--- config.mk ---
export PLATFORM = ihp-sg13g2
export DESIGN_NAME = mux_pipe_reg
export DESIGN_NICKNAME = d
export VERILOG_FILES = /design/src/rtl/mux_pipe_reg.sv
export SDC_FILE = /design/constraint.sdc
export NUM_CORES = 1
export LEC_CHECK = 0
export BUFFER_PORTS_ARGS = -buffer_cell sg13g2_buf_2
export CORE_AREA = 35 35 98 101
export CTS_CLUSTER_DIAMETER = 150
export DETAILED_ROUTE_END_ITERATION = 16
export DIE_AREA = 0 0 133 136
export HOLD_SLACK_MARGIN = 0.08
export PLACE_DENSITY = 0.87
export SLEW_MARGIN = 20
export SYNTH_ARGS = -nofsm -noshare
export SYNTH_HDL_FRONTEND = slang
export SYNTH_SLANG_ARGS = --single-unit
--- constraint.sdc ---
create_clock -name clk -period 1.7 [get_ports clk]
set_input_delay 0.255 -clock clk [delete_from_list [all_inputs] [get_ports clk]]
set_output_delay 0.255 -clock clk [all_outputs]
set_load 0.02 [all_outputs]
--- src/rtl/mux_pipe_reg.sv ---
`default_nettype none
// ============================================================================
// Module      : mux_pipe_reg
// Description : Selects one of CHANNELS input words and carries it through a
//               DEPTH-stage register pipeline with valid/ready flow control,
//               bubble collapsing and synchronous flush.
//
// Ports       : clk        - clock, all state updates on posedge
//               rst        - synchronous active-high reset
//               sel        - channel select, sampled on the input transfer
//               in_data    - packed channels, channel k at [k*WIDTH +: WIDTH]
//               in_valid   - producer has a word
//               in_ready   - pipe can accept a word this cycle
//               flush      - discard all contents at the next edge
//               out_data   - data of the last stage
//               out_valid  - last stage holds a word
//               out_ready  - consumer accepts a word
//               occupancy  - number of valid stages
//               stall_cnt  - (MUX_PIPE_REG_STALL_CNT_EN only) saturating
//                            count of cycles with out_valid & !out_ready
//
// Option      : define MUX_PIPE_REG_STALL_CNT_EN to add the stall counter.
//
// Revision    : 1.0 - initial release
// ============================================================================
module mux_pipe_reg #(
    parameter int  WIDTH     = 8,
    parameter int  CHANNELS  = 2,
    parameter int  DEPTH     = 2,
    parameter int  RESET_VAL = 0,
    localparam int SELW      = $clog2(CHANNELS),
    localparam int OCCW      = $clog2(DEPTH + 1)
) (
    input  logic                      clk,
    input  logic                      rst,
    input  logic [SELW-1:0]           sel,
    input  logic [CHANNELS*WIDTH-1:0] in_data,
    input  logic                      in_valid,
    output logic                      in_ready,
    input  logic                      flush,
    output logic [WIDTH-1:0]          out_data,
    output logic                      out_valid,
    input  logic                      out_ready,
    output logic [OCCW-1:0]           occupancy
`ifdef MUX_PIPE_REG_STALL_CNT_EN
    ,
    output logic [15:0]               stall_cnt
`endif
);

    localparam logic [WIDTH-1:0] c_rst_val = WIDTH'(RESET_VAL);

    logic [DEPTH-1:0] r_valid;
    logic [WIDTH-1:0] r_data [DEPTH];
    logic [OCCW-1:0]  r_occ;

    logic [DEPTH-1:0] w_adv;
    logic [DEPTH-1:0] w_valid_nxt;
    logic [OCCW-1:0]  w_occ_nxt;
    logic [WIDTH-1:0] w_sel_data;
    logic             w_stage0_free;
    logic             w_push;

    // Channel mux. Select codes with no matching channel fall through to the
    // reset value, so a non-power-of-two channel count never reads past the
    // packed input vector.
    always_comb begin : p_sel_mux
        w_sel_data = c_rst_val;
        for (int k = 0; k < CHANNELS; k++) begin
            if (sel == SELW'(k)) begin
                w_sel_data = in_data[k*WIDTH +: WIDTH];
            end
        end
    end

    // Advance chain, walked from the output back toward stage 0. w_go means
    // "the stage below may move into the stage currently being visited": it
    // starts as out_ready for the last stage and becomes true for the stage
    // above whenever this stage is empty (bubble) or is itself moving on.
    always_comb begin : p_advance
        logic w_go;
        w_go  = out_ready;
        w_adv = '0;
        for (int i = DEPTH - 1; i >= 0; i--) begin
            w_adv[i] = r_valid[i] & w_go;
            w_go     = ~r_valid[i] | w_go;
        end
        w_stage0_free = w_go;
    end

    assign in_ready = ~rst & ~flush & w_stage0_free;
    assign w_push   = in_valid & in_ready;

    // Next valid bits: a stage is full next cycle if something moves in, or
    // it is full now and nothing moves out.
    always_comb begin : p_valid_nxt
        w_valid_nxt = r_valid;
        for (int i = DEPTH - 1; i > 0; i--) begin
            w_valid_nxt[i] = w_adv[i-1] | (r_valid[i] & ~w_adv[i]);
        end
        w_valid_nxt[0] = w_push | (r_valid[0] & ~w_adv[0]);
    end

    always_comb begin : p_occ_nxt
        w_occ_nxt = '0;
        for (int i = 0; i < DEPTH; i++) begin
            w_occ_nxt = w_occ_nxt + OCCW'(w_valid_nxt[i]);
        end
    end

    always_ff @(posedge clk) begin : p_pipe
        if (rst) begin
            r_valid <= '0;
            r_occ   <= '0;
            for (int i = 0; i < DEPTH; i++) begin
                r_data[i] <= c_rst_val;
            end
        end else if (flush) begin
            // Data registers are left as they are; only the valid bits matter.
            r_valid <= '0;
            r_occ   <= '0;
        end else begin
            r_valid <= w_valid_nxt;
            r_occ   <= w_occ_nxt;
            if (w_push) begin
                r_data[0] <= w_sel_data;
            end
            for (int i = 1; i < DEPTH; i++) begin
                if (w_adv[i-1]) begin
                    r_data[i] <= r_data[i-1];
                end
            end
        end
    end

    assign out_data  = r_data[DEPTH-1];
    assign out_valid = r_valid[DEPTH-1];
    assign occupancy = r_occ;

`ifdef MUX_PIPE_REG_STALL_CNT_EN
    logic [15:0] r_stall_cnt;

    // Saturating stall counter; only reset clears it, flush leaves it alone.
    always_ff @(posedge clk) begin : p_stall_cnt
        if (rst) begin
            r_stall_cnt <= '0;
        end else if (r_valid[DEPTH-1] && !out_ready && (r_stall_cnt != 16'hFFFF)) begin
            r_stall_cnt <= r_stall_cnt + 16'd1;
        end
    end

    assign stall_cnt = r_stall_cnt;
`else
    // Stall counter not built in this configuration.
`endif

endmodule
`default_nettype wire

* Word level (Yosys, flattened, before mapping)
Memory sizes are Yosys's and may differ from the RTL's. Cells that the tools add are included.
Cells by class: add/sub/neg operators 1, multiplexer cells 13, bitwise gates (word level) 19, reductions and logical operators 1
Operators by type and width (number):
- 8-bit two-way mux | 3
- 1-bit two-way mux | 10
- 1-bit AND | 7
- 1-bit inverter | 6
- 1-bit bitwise OR | 6
- 1-bit by 1-bit adder with 2-bit output | 1
- 2-bit OR reduction | 1
Word-level totals: register bits after elaboration 4, RAM bits 16, bits of input ports 22, output and inout bits 12, word-level logic and storage cells 37, memories 1
Memories:
- r_data | words 2, bits a word 8, rd ports 2, clocked after memory_dff 0, write ports 2, RTL line 54 | logic [WIDTH-1:0] r_data [DEPTH];

* Depth between registers and ports, before layout
Gate-level depths: netlist (run 1).
depth in word-level cells 10, gate-level depth with buffers 5, mapped depth without buffers 3

* Worst setup path before layout (run 1)
OpenSTA, ideal clock, no wires.
path type input port to output port, from in out_ready, to out in_ready, data arrival time 632 ps, required time 1445 ps, setup slack 813 ps, stages on the path 3, buffers on the path 1, path through nand3b_1 -> buf_1 -> and2_1
Between the ends: word-level cells in the longest chain between the ends 3
Ends and longest elaborated chain:
- start, declared | RTL line 43 | input logic out_ready,
- 1-bit bitwise OR (2 in a row) | RTL line 86 | w_go = ~r_valid[i] | w_go;
- 1-bit AND | RTL line 91 | assign in_ready = ~rst & ~flush & w_stage0_free;
- end, declared | RTL line 39 | output logic in_ready,
Every way passes these cells.

* Worst setup path after layout (run 1)
from reg r_valid[0], to out in_ready
Between the ends: word-level cells in the longest chain between the ends 3
Ends and longest elaborated chain:
- start, declared | RTL line 53 | logic [DEPTH-1:0] r_valid;
- start signal, assigned | RTL line 123 | r_valid <= w_valid_nxt;
- 1-bit inverter | RTL line 86
- 1-bit bitwise OR | RTL line 86
- 1-bit AND | RTL line 91
Every way passes these cells.

==> key figures, run 1 <==
Drt
  – Number of remaining DRC errors: 0
  – Final ANT Viol Nets: 0
  – Metal4 wire len: 78 um
  – Vias: 838
  – DRT Metal2 WL: 2060 um
  – Iter 0 DRT Violations: 78
  – Wire length on Metal3: 1790 um
  – Total routed wirelength: 3930 um
  – Vias per inst: 5.24
  – Initial DRT Pass Iterations: 4
  – WL/cell: 24.5 um

Clock network
  – Root Driver: buf_2
  – # H-tree levels: 2
  – Postcts setup bufs: 0
  – Hold Buf Count CTS: 0
  – CTS tree: done
  – Clock Latency Late Sink: 180 ps
  – Total CTS buffers: 5
  – Clk slew on worst S/H paths: 60 ps
  – CTS-repair resized insts: 0
  – Max clock buf depth: 2
  – Clock Sinks: 20

GRT
  – First-pass GRT wire length: 5820 um
  – Grt ovf: 0
  – Vias in the first global route: 874
  – Largest net degree at the start of global routing: 9
  – Initial antenna violation count: 0
  – Gr usage total: 3.06%

STA
  – Final worst slack: 640 ps
  – Max Fclk: 944 MHz
  – Least-Margin Pin Slew: 158 ps
  – Endpoints failing setup: 0
  – Min cycle time layout: 1060 ps
  – Final hold vios: 0
  – Skew final: 5.89 ps
  – Final Max Slew Viols: 0
  – Max-fanout violation count: 0
  – Max-slew headroom: 93.7%
  – Setup TNS: 0 ps
  – RSZ-0062 raised after global routing: false
  – Hold slack: 259 ps
  – Period utilisation layout: 62.3%

Power
  – Total power: 0.000873 W
  – Worst VDD drop: 0.00254 V
  – Leak: 105 nW
  – Power per cell area: 386 nW/um^2

Job
  – Max cap viols: 0

Critical path
  – Critical Path Fanout Max: 5
  – Slowest stage delay, CP: 240 ps
  – Crit path launch type: register
  – CP endpoint kind: output pin
  – CP arrival: 800 ps
  – Critical path's slowest cell: dfrbpq_1
  – Critical Path RT: 1440 ps
  – Crit Path Category: reg2out
  – Critical-path cell list: nand3b_1 > and2_1 > buf_2

Placement
  – Post-place setup slack: 739 ps
  – PortBufs: 33
  – RePlAce Congestion: 0.517
  – Dpl hpwl: 3370 um

Cells and area
  – N_diodes: 0
  – Share of cells above drive strength 1: 26.3%
  – Nets: 184
  – # fillers: 214
  – Area Overhead vs Synth: 20.7%
  – Final core occ: 59.4%

Synth
  – Synth unique cells: 23
  – Avg Synthesized Cell Area: 16.7 um^2
  – Area contributors post-synth: dfrbpq_1 (52%), nand4_1 (9.3%), mux2_1 (7.8%), o21ai_1 (7.8%), inv_1 (5.5%)
  – Yosys warns: 1
  – Mapped Area: 1870 um^2
  – Post-synthesis cell count: 112
  – Predominant post-synthesis flop cell: dfrbpq_1
  – Synth top area share: 52.3%
  – Top-count cell post-synth: dfrbpq_1
  – Register area share after synthesis: 52.3%
  – Post-synthesis sequential element count: 20
  – Commonest cells in the netlist: dfrbpq_1 (20), inv_1 (19), nand4_1 (16), o21ai_1 (16), buf_1 (9)
  – Synth area leader: dfrbpq_1

Floorplanning
  – Die Wd: 133 um
  – CORE AREA: 3800 um^2
  – Well Taps: 0
  – Initial Utilization: 49.2%
  – Area of the die: 18100 um^2
  – Io pins: 34
  – Row cnt: 16
  – Die height: 136 um

Outcome
  – Status: finished, final reports clean

Worst hold path
  – Min-Delay Path Class: in2reg
-- cell usage in the layout (no fill, tap or decap) --
cell	n
a21o_1	2
a21o_2	1
a21oi_1	3
and2_1	1
and3_1	1
buf_1	5
buf_2	38
dfrbpq_1	20
inv_1	19
mux2_1	8
nand2_1	2
nand2b_1	1
nand3b_1	1
nand4_1	16
nor2_2	1
nor2b_1	2
nor2b_2	1
o21ai_1	16
or2_1	1
or2_2	1
tiehi	20
-- cell type report --
cell class,instances,area (um^2),area share [%]
tie,20,145,6.42
clock buffer,5,45.4,2.01
inverter,19,103,4.57
multi-input combinational,58,651,28.8
timing repair buffer,38,336,14.8
sequential,20,980,43.3
-- report_power, final --
part	total, W	switching, W	internal (W)
clock network	0.000147	0.0000883	0.0000584
registers	0.000655	0.00000453	0.000650
logic	0.0000720	0.0000371	0.0000349
-- kinds of logic after synthesis --
| kind of cell | count (synthesis) | synth area share (%) |
|---|---|---|
| other | 1 | 0.388 |
| AO/OA/AOI/OAI | 22 | 11.3 |
| AND/OR/NAND/NOR | 28 | 15.7 |
| buffers and inverters | 33 | 12.5 |
| flip-flops | 20 | 52.3 |
| multiplexers | 8 | 7.75 |
-- per-stage QoR --
stage,area [um^2],std cells
floorplan,2010,131
global placement,2220,155
detailed placement,2220,155
CTS,2260,160
global route,2260,160
finish,2260,160
-- registers in the layout (all words and copies together), names as in the netlist --
| signal | count |
|---|---|
| occupancy | 2 |
| r_data | 16 |
| r_valid | 2 |
-- path summary, 6_finish.rpt --
kind | startpoint | end | slack, ps | cells past startpoint
worst min register to register | r_data[0][4] | r_data[0][12] | 300 | 2
worst max-delay path | r_valid[0] | in_ready | 640 | 3
worst max register to register | r_valid[0] | r_data[0][1] | 810 | 3
worst min-delay path | in_valid | r_valid[0] | 260 | 3
-- metal layers --
metal / track usage, % / up-vias / share of wire, %
Metal1: - / 465 / -
Metal2: 7.71 / 363 / 52
Metal4: 0 / 0 / 2.0
Metal5: 0 / - / 0
Metal3: 4.87 / 10 / 46
-- worst max-delay path: cells and delay by family (launching register included) --
kind / cells / cell delay (ps)
buffers and inverters: 1 / 100
flip-flops: 1 / 240
AND/OR/NAND/NOR: 2 / 280
Power figures use the tool's default switching activity.
==> run 2, diff against run 1 <==
==> constraint.sdc (replaced) <==
create_clock -name clk -period 1 [get_ports clk]
set_input_delay 0.15 -clock clk [delete_from_list [all_inputs] [get_ports clk]]
set_output_delay 0.15 -clock clk [all_outputs]
set_load 0.02 [all_outputs]
==> key figures, run 2 (synthesis gave the netlist of run 1 again) <==
Floorplanning
  – Area of the die: 18100 um^2 (unchanged)
  – Initial Utilization: 49.2% (unchanged)
  – CORE AREA: 3800 um^2 (unchanged)
  – Die Wd: 133 um (unchanged)
  – Row cnt: 16 (unchanged)
  – Io pins: 34 (unchanged)
  – Die height: 136 um (unchanged)
  – Well Taps: 0 (unchanged)

Worst hold path
  – Min-Delay Path Class: in2reg

Critical path
  – Critical path buffers and inverters: 1 (unchanged)
  – Crit Path Category: reg2reg
  – R2R Setup Slk: 120 ps (-690 ps)
  – Critical Path RT: 1060 ps (-380 ps)
  – Critical-path cell list: nand3b_1 > buf_2 > a21o_1 > o21ai_1
  – Slowest stage delay, CP: 230 ps (about the same)
  – Crit path launch type: register
  – Top delay family on crit path: compound AO/OA/AOI/OAI gates
  – Critical Path Fanout Max: 8 (+3)
  – Critical path's slowest cell: dfrbpq_1
  – CP endpoint kind: register
  – CP arrival: 940 ps (+140 ps)

Power
  – Flop pwr share: 74.9% (about the same)
  – Internal power: 0.00126 W (+70%)
  – Leak: 106 nW (+1.0%)
  – Sw Share: 14.9% (+0.036 points)
  – Sw Pwr: 0.000221 W (+70%)
  – Worst VDD drop: 0.00694 V (+170%)
  – Clock network power share: 17.0% (+0.2 points)
  – Power per cell area: 652 nW/um^2 (+69%)
  – Combinational power share: 8.1% (about the same)

Drt
  – Number of remaining DRC errors: 0 (unchanged)
  – DRT Metal2 WL: 1890 um (-8.4%)
  – Vias: 834 (-0.48%)
  – Total routed wirelength: 3740 um (-4.8%)
  – WL/cell: 23.1 um (-6.0%)
  – Final ANT Viol Nets: 0 (unchanged)
  – Vias per inst: 5.15 (-1.7%)
  – Iter 0 DRT Violations: 16 (-79%)
  – Metal4 wire len: 67 um (-14%)
  – Wire length on Metal3: 1780 um (-0.28%)
  – Initial DRT Pass Iterations: 4 (unchanged)

Job
  – Max cap viols: 0 (unchanged)

STA
  – Final hold vios: 0 (unchanged)
  – Min cycle time layout: 882 ps
  – Setup TNS: 0 ps (unchanged)
  – Endpoints failing setup: 0 (unchanged)
  – Max-slew headroom: 94.1% (+0.46 points)
  – Period utilisation layout: 88.2%
  – RSZ-0062 raised after global routing: false
  – Final Max Slew Viols: 0 (unchanged)
  – Max Fclk: 1130 MHz
  – Least-Margin Pin Slew: 147 ps (-11.6 ps)
  – Skew final: 3.13 ps (-2.76 ps)
  – Max-fanout violation count: 0 (unchanged)

Clock network
  – CTS tree: done
  – Clock Sinks: 20 (unchanged)
  – Max clock buf depth: 2 (unchanged)
  – Clock Latency Late Sink: 190 ps (about the same)
  – Root Driver: buf_2
  – Clk slew on worst S/H paths: 60 ps (about the same)
  – # H-tree levels: 2 (unchanged)
  – Total CTS buffers: 5 (unchanged)

Placement
  – Placed cell count: 155 (unchanged)
  – PortBufs: 33 (unchanged)
  – RePlAce Congestion: 0.517 (about the same)
  – Dpl hpwl: 3200 um (-4.9%)

Cells and area
  – Area Overhead vs Synth: 21.6%
  – Nets: 186 (+1.1%)
  – Commonest non-fill, non-tap cells in the layout: buf_2 (39), dfrbpq_1 (20), tiehi (20)
  – Commonest non-fill, non-tap cell in the layout: buf_2
  – Non-Filler Instances: 162 (+1.3%)
  – # fillers: 204 (-4.7%)
  – Area of the multi-input gates: 651 um^2 (unchanged)
  – Largest Register: r_data
  – Max reg flops: 16 (unchanged)
  – Share of cells above drive strength 1: 26.5% (+0.29 points)
  – Register area: 980 um^2 (unchanged)
  – N_diodes: 0 (unchanged)
  – Final core occ: 59.9% (+0.43 points)

GRT
  – Gr usage total: 2.91% (-0.15 points)
  – Largest net degree at the start of global routing: 9 (unchanged)
  – Vias in the first global route: 866 (-0.92%)
  – First-pass GRT wire length: 5460 um (-6.1%)
  – Initial antenna violation count: 0 (unchanged)
  – Grt ovf: 0 (unchanged)

Outcome
  – Status: finished, final reports clean
==> run 2: cell type report <==
| class | count | share of cell area (%) |
|---|---|---|
| Sequential cell | 20 | 43.0 |
| Multi-Input combinational cell | 58 | 28.6 |
| Timing Repair Buffer | 40 | 15.5 |
| Tie cell | 20 | 6.37 |
| Inverter | 19 | 4.54 |
| Clock buffer | 5 | 1.99 |
==> run 2: power by group through the flow <==
| stage | clock network [W] | logic, W | registers, W |
|---|---|---|---|
| after floorplan | 0 | 0.0000792 | 0.00113 |
| after global placement | 0 | 0.000115 | 0.00113 |
| after detailed placement | 0 | 0.000119 | 0.00113 |
| after CTS | 0.000262 | 0.000119 | 0.00111 |
| after global routing | 0.000287 | 0.000133 | 0.00111 |
| final | 0.000253 | 0.000120 | 0.00111 |
==> run 2: per-layer routing <==
layer / share of wire [%] / vias to the layer above / track usage (%)
Metal3: 48 / 14 / 4.87
Metal5: 0 / - / 0
Metal2: 50 / 352 / 7.02
Metal1: - / 468 / -
Metal4: 1.8 / 0 / 0
==> run 2: worst paths after layout <==
path                startpoint       endpoint  cells past startpoint
setup reg to reg    r_valid[0]   r_data[0][2]                      4
hold reg to reg   r_data[0][5]  r_data[0][13]                      2
hold / removal        in_valid     r_valid[0]                      3
setup / recovery    r_valid[0]   r_data[0][2]                      4
==> run 2: worst register-to-register path: stages (launching register included) <==
cell and delay, ps:
dfrbpq_1 230, nand3b_1 120, buf_2 110, a21o_1 180, o21ai_1 120
==> run 2: what timing repair did <==
action,4_1_cts,5_1_grt
endpoints found under the setup margin,0,1
hold buffers,0,0
setup buffers,0,2
gates resized for setup,0,0
==> run 2: through the flow <==
step / instance area (um^2) / setup slack (ps) / total power (W) / hold WS (ps)
after floorplan: 2010 / 191 / 0.00121 / 269
after global placement: 2220 / 197 / 0.00124 / 278
after detailed placement: 2220 / 130 / 0.00125 / 289
after CTS: 2260 / 36.2 / 0.00149 / 147
after global routing: 2280 / 54.7 / 0.00153 / 126
final: 2280 / 118 / 0.00149 / 147
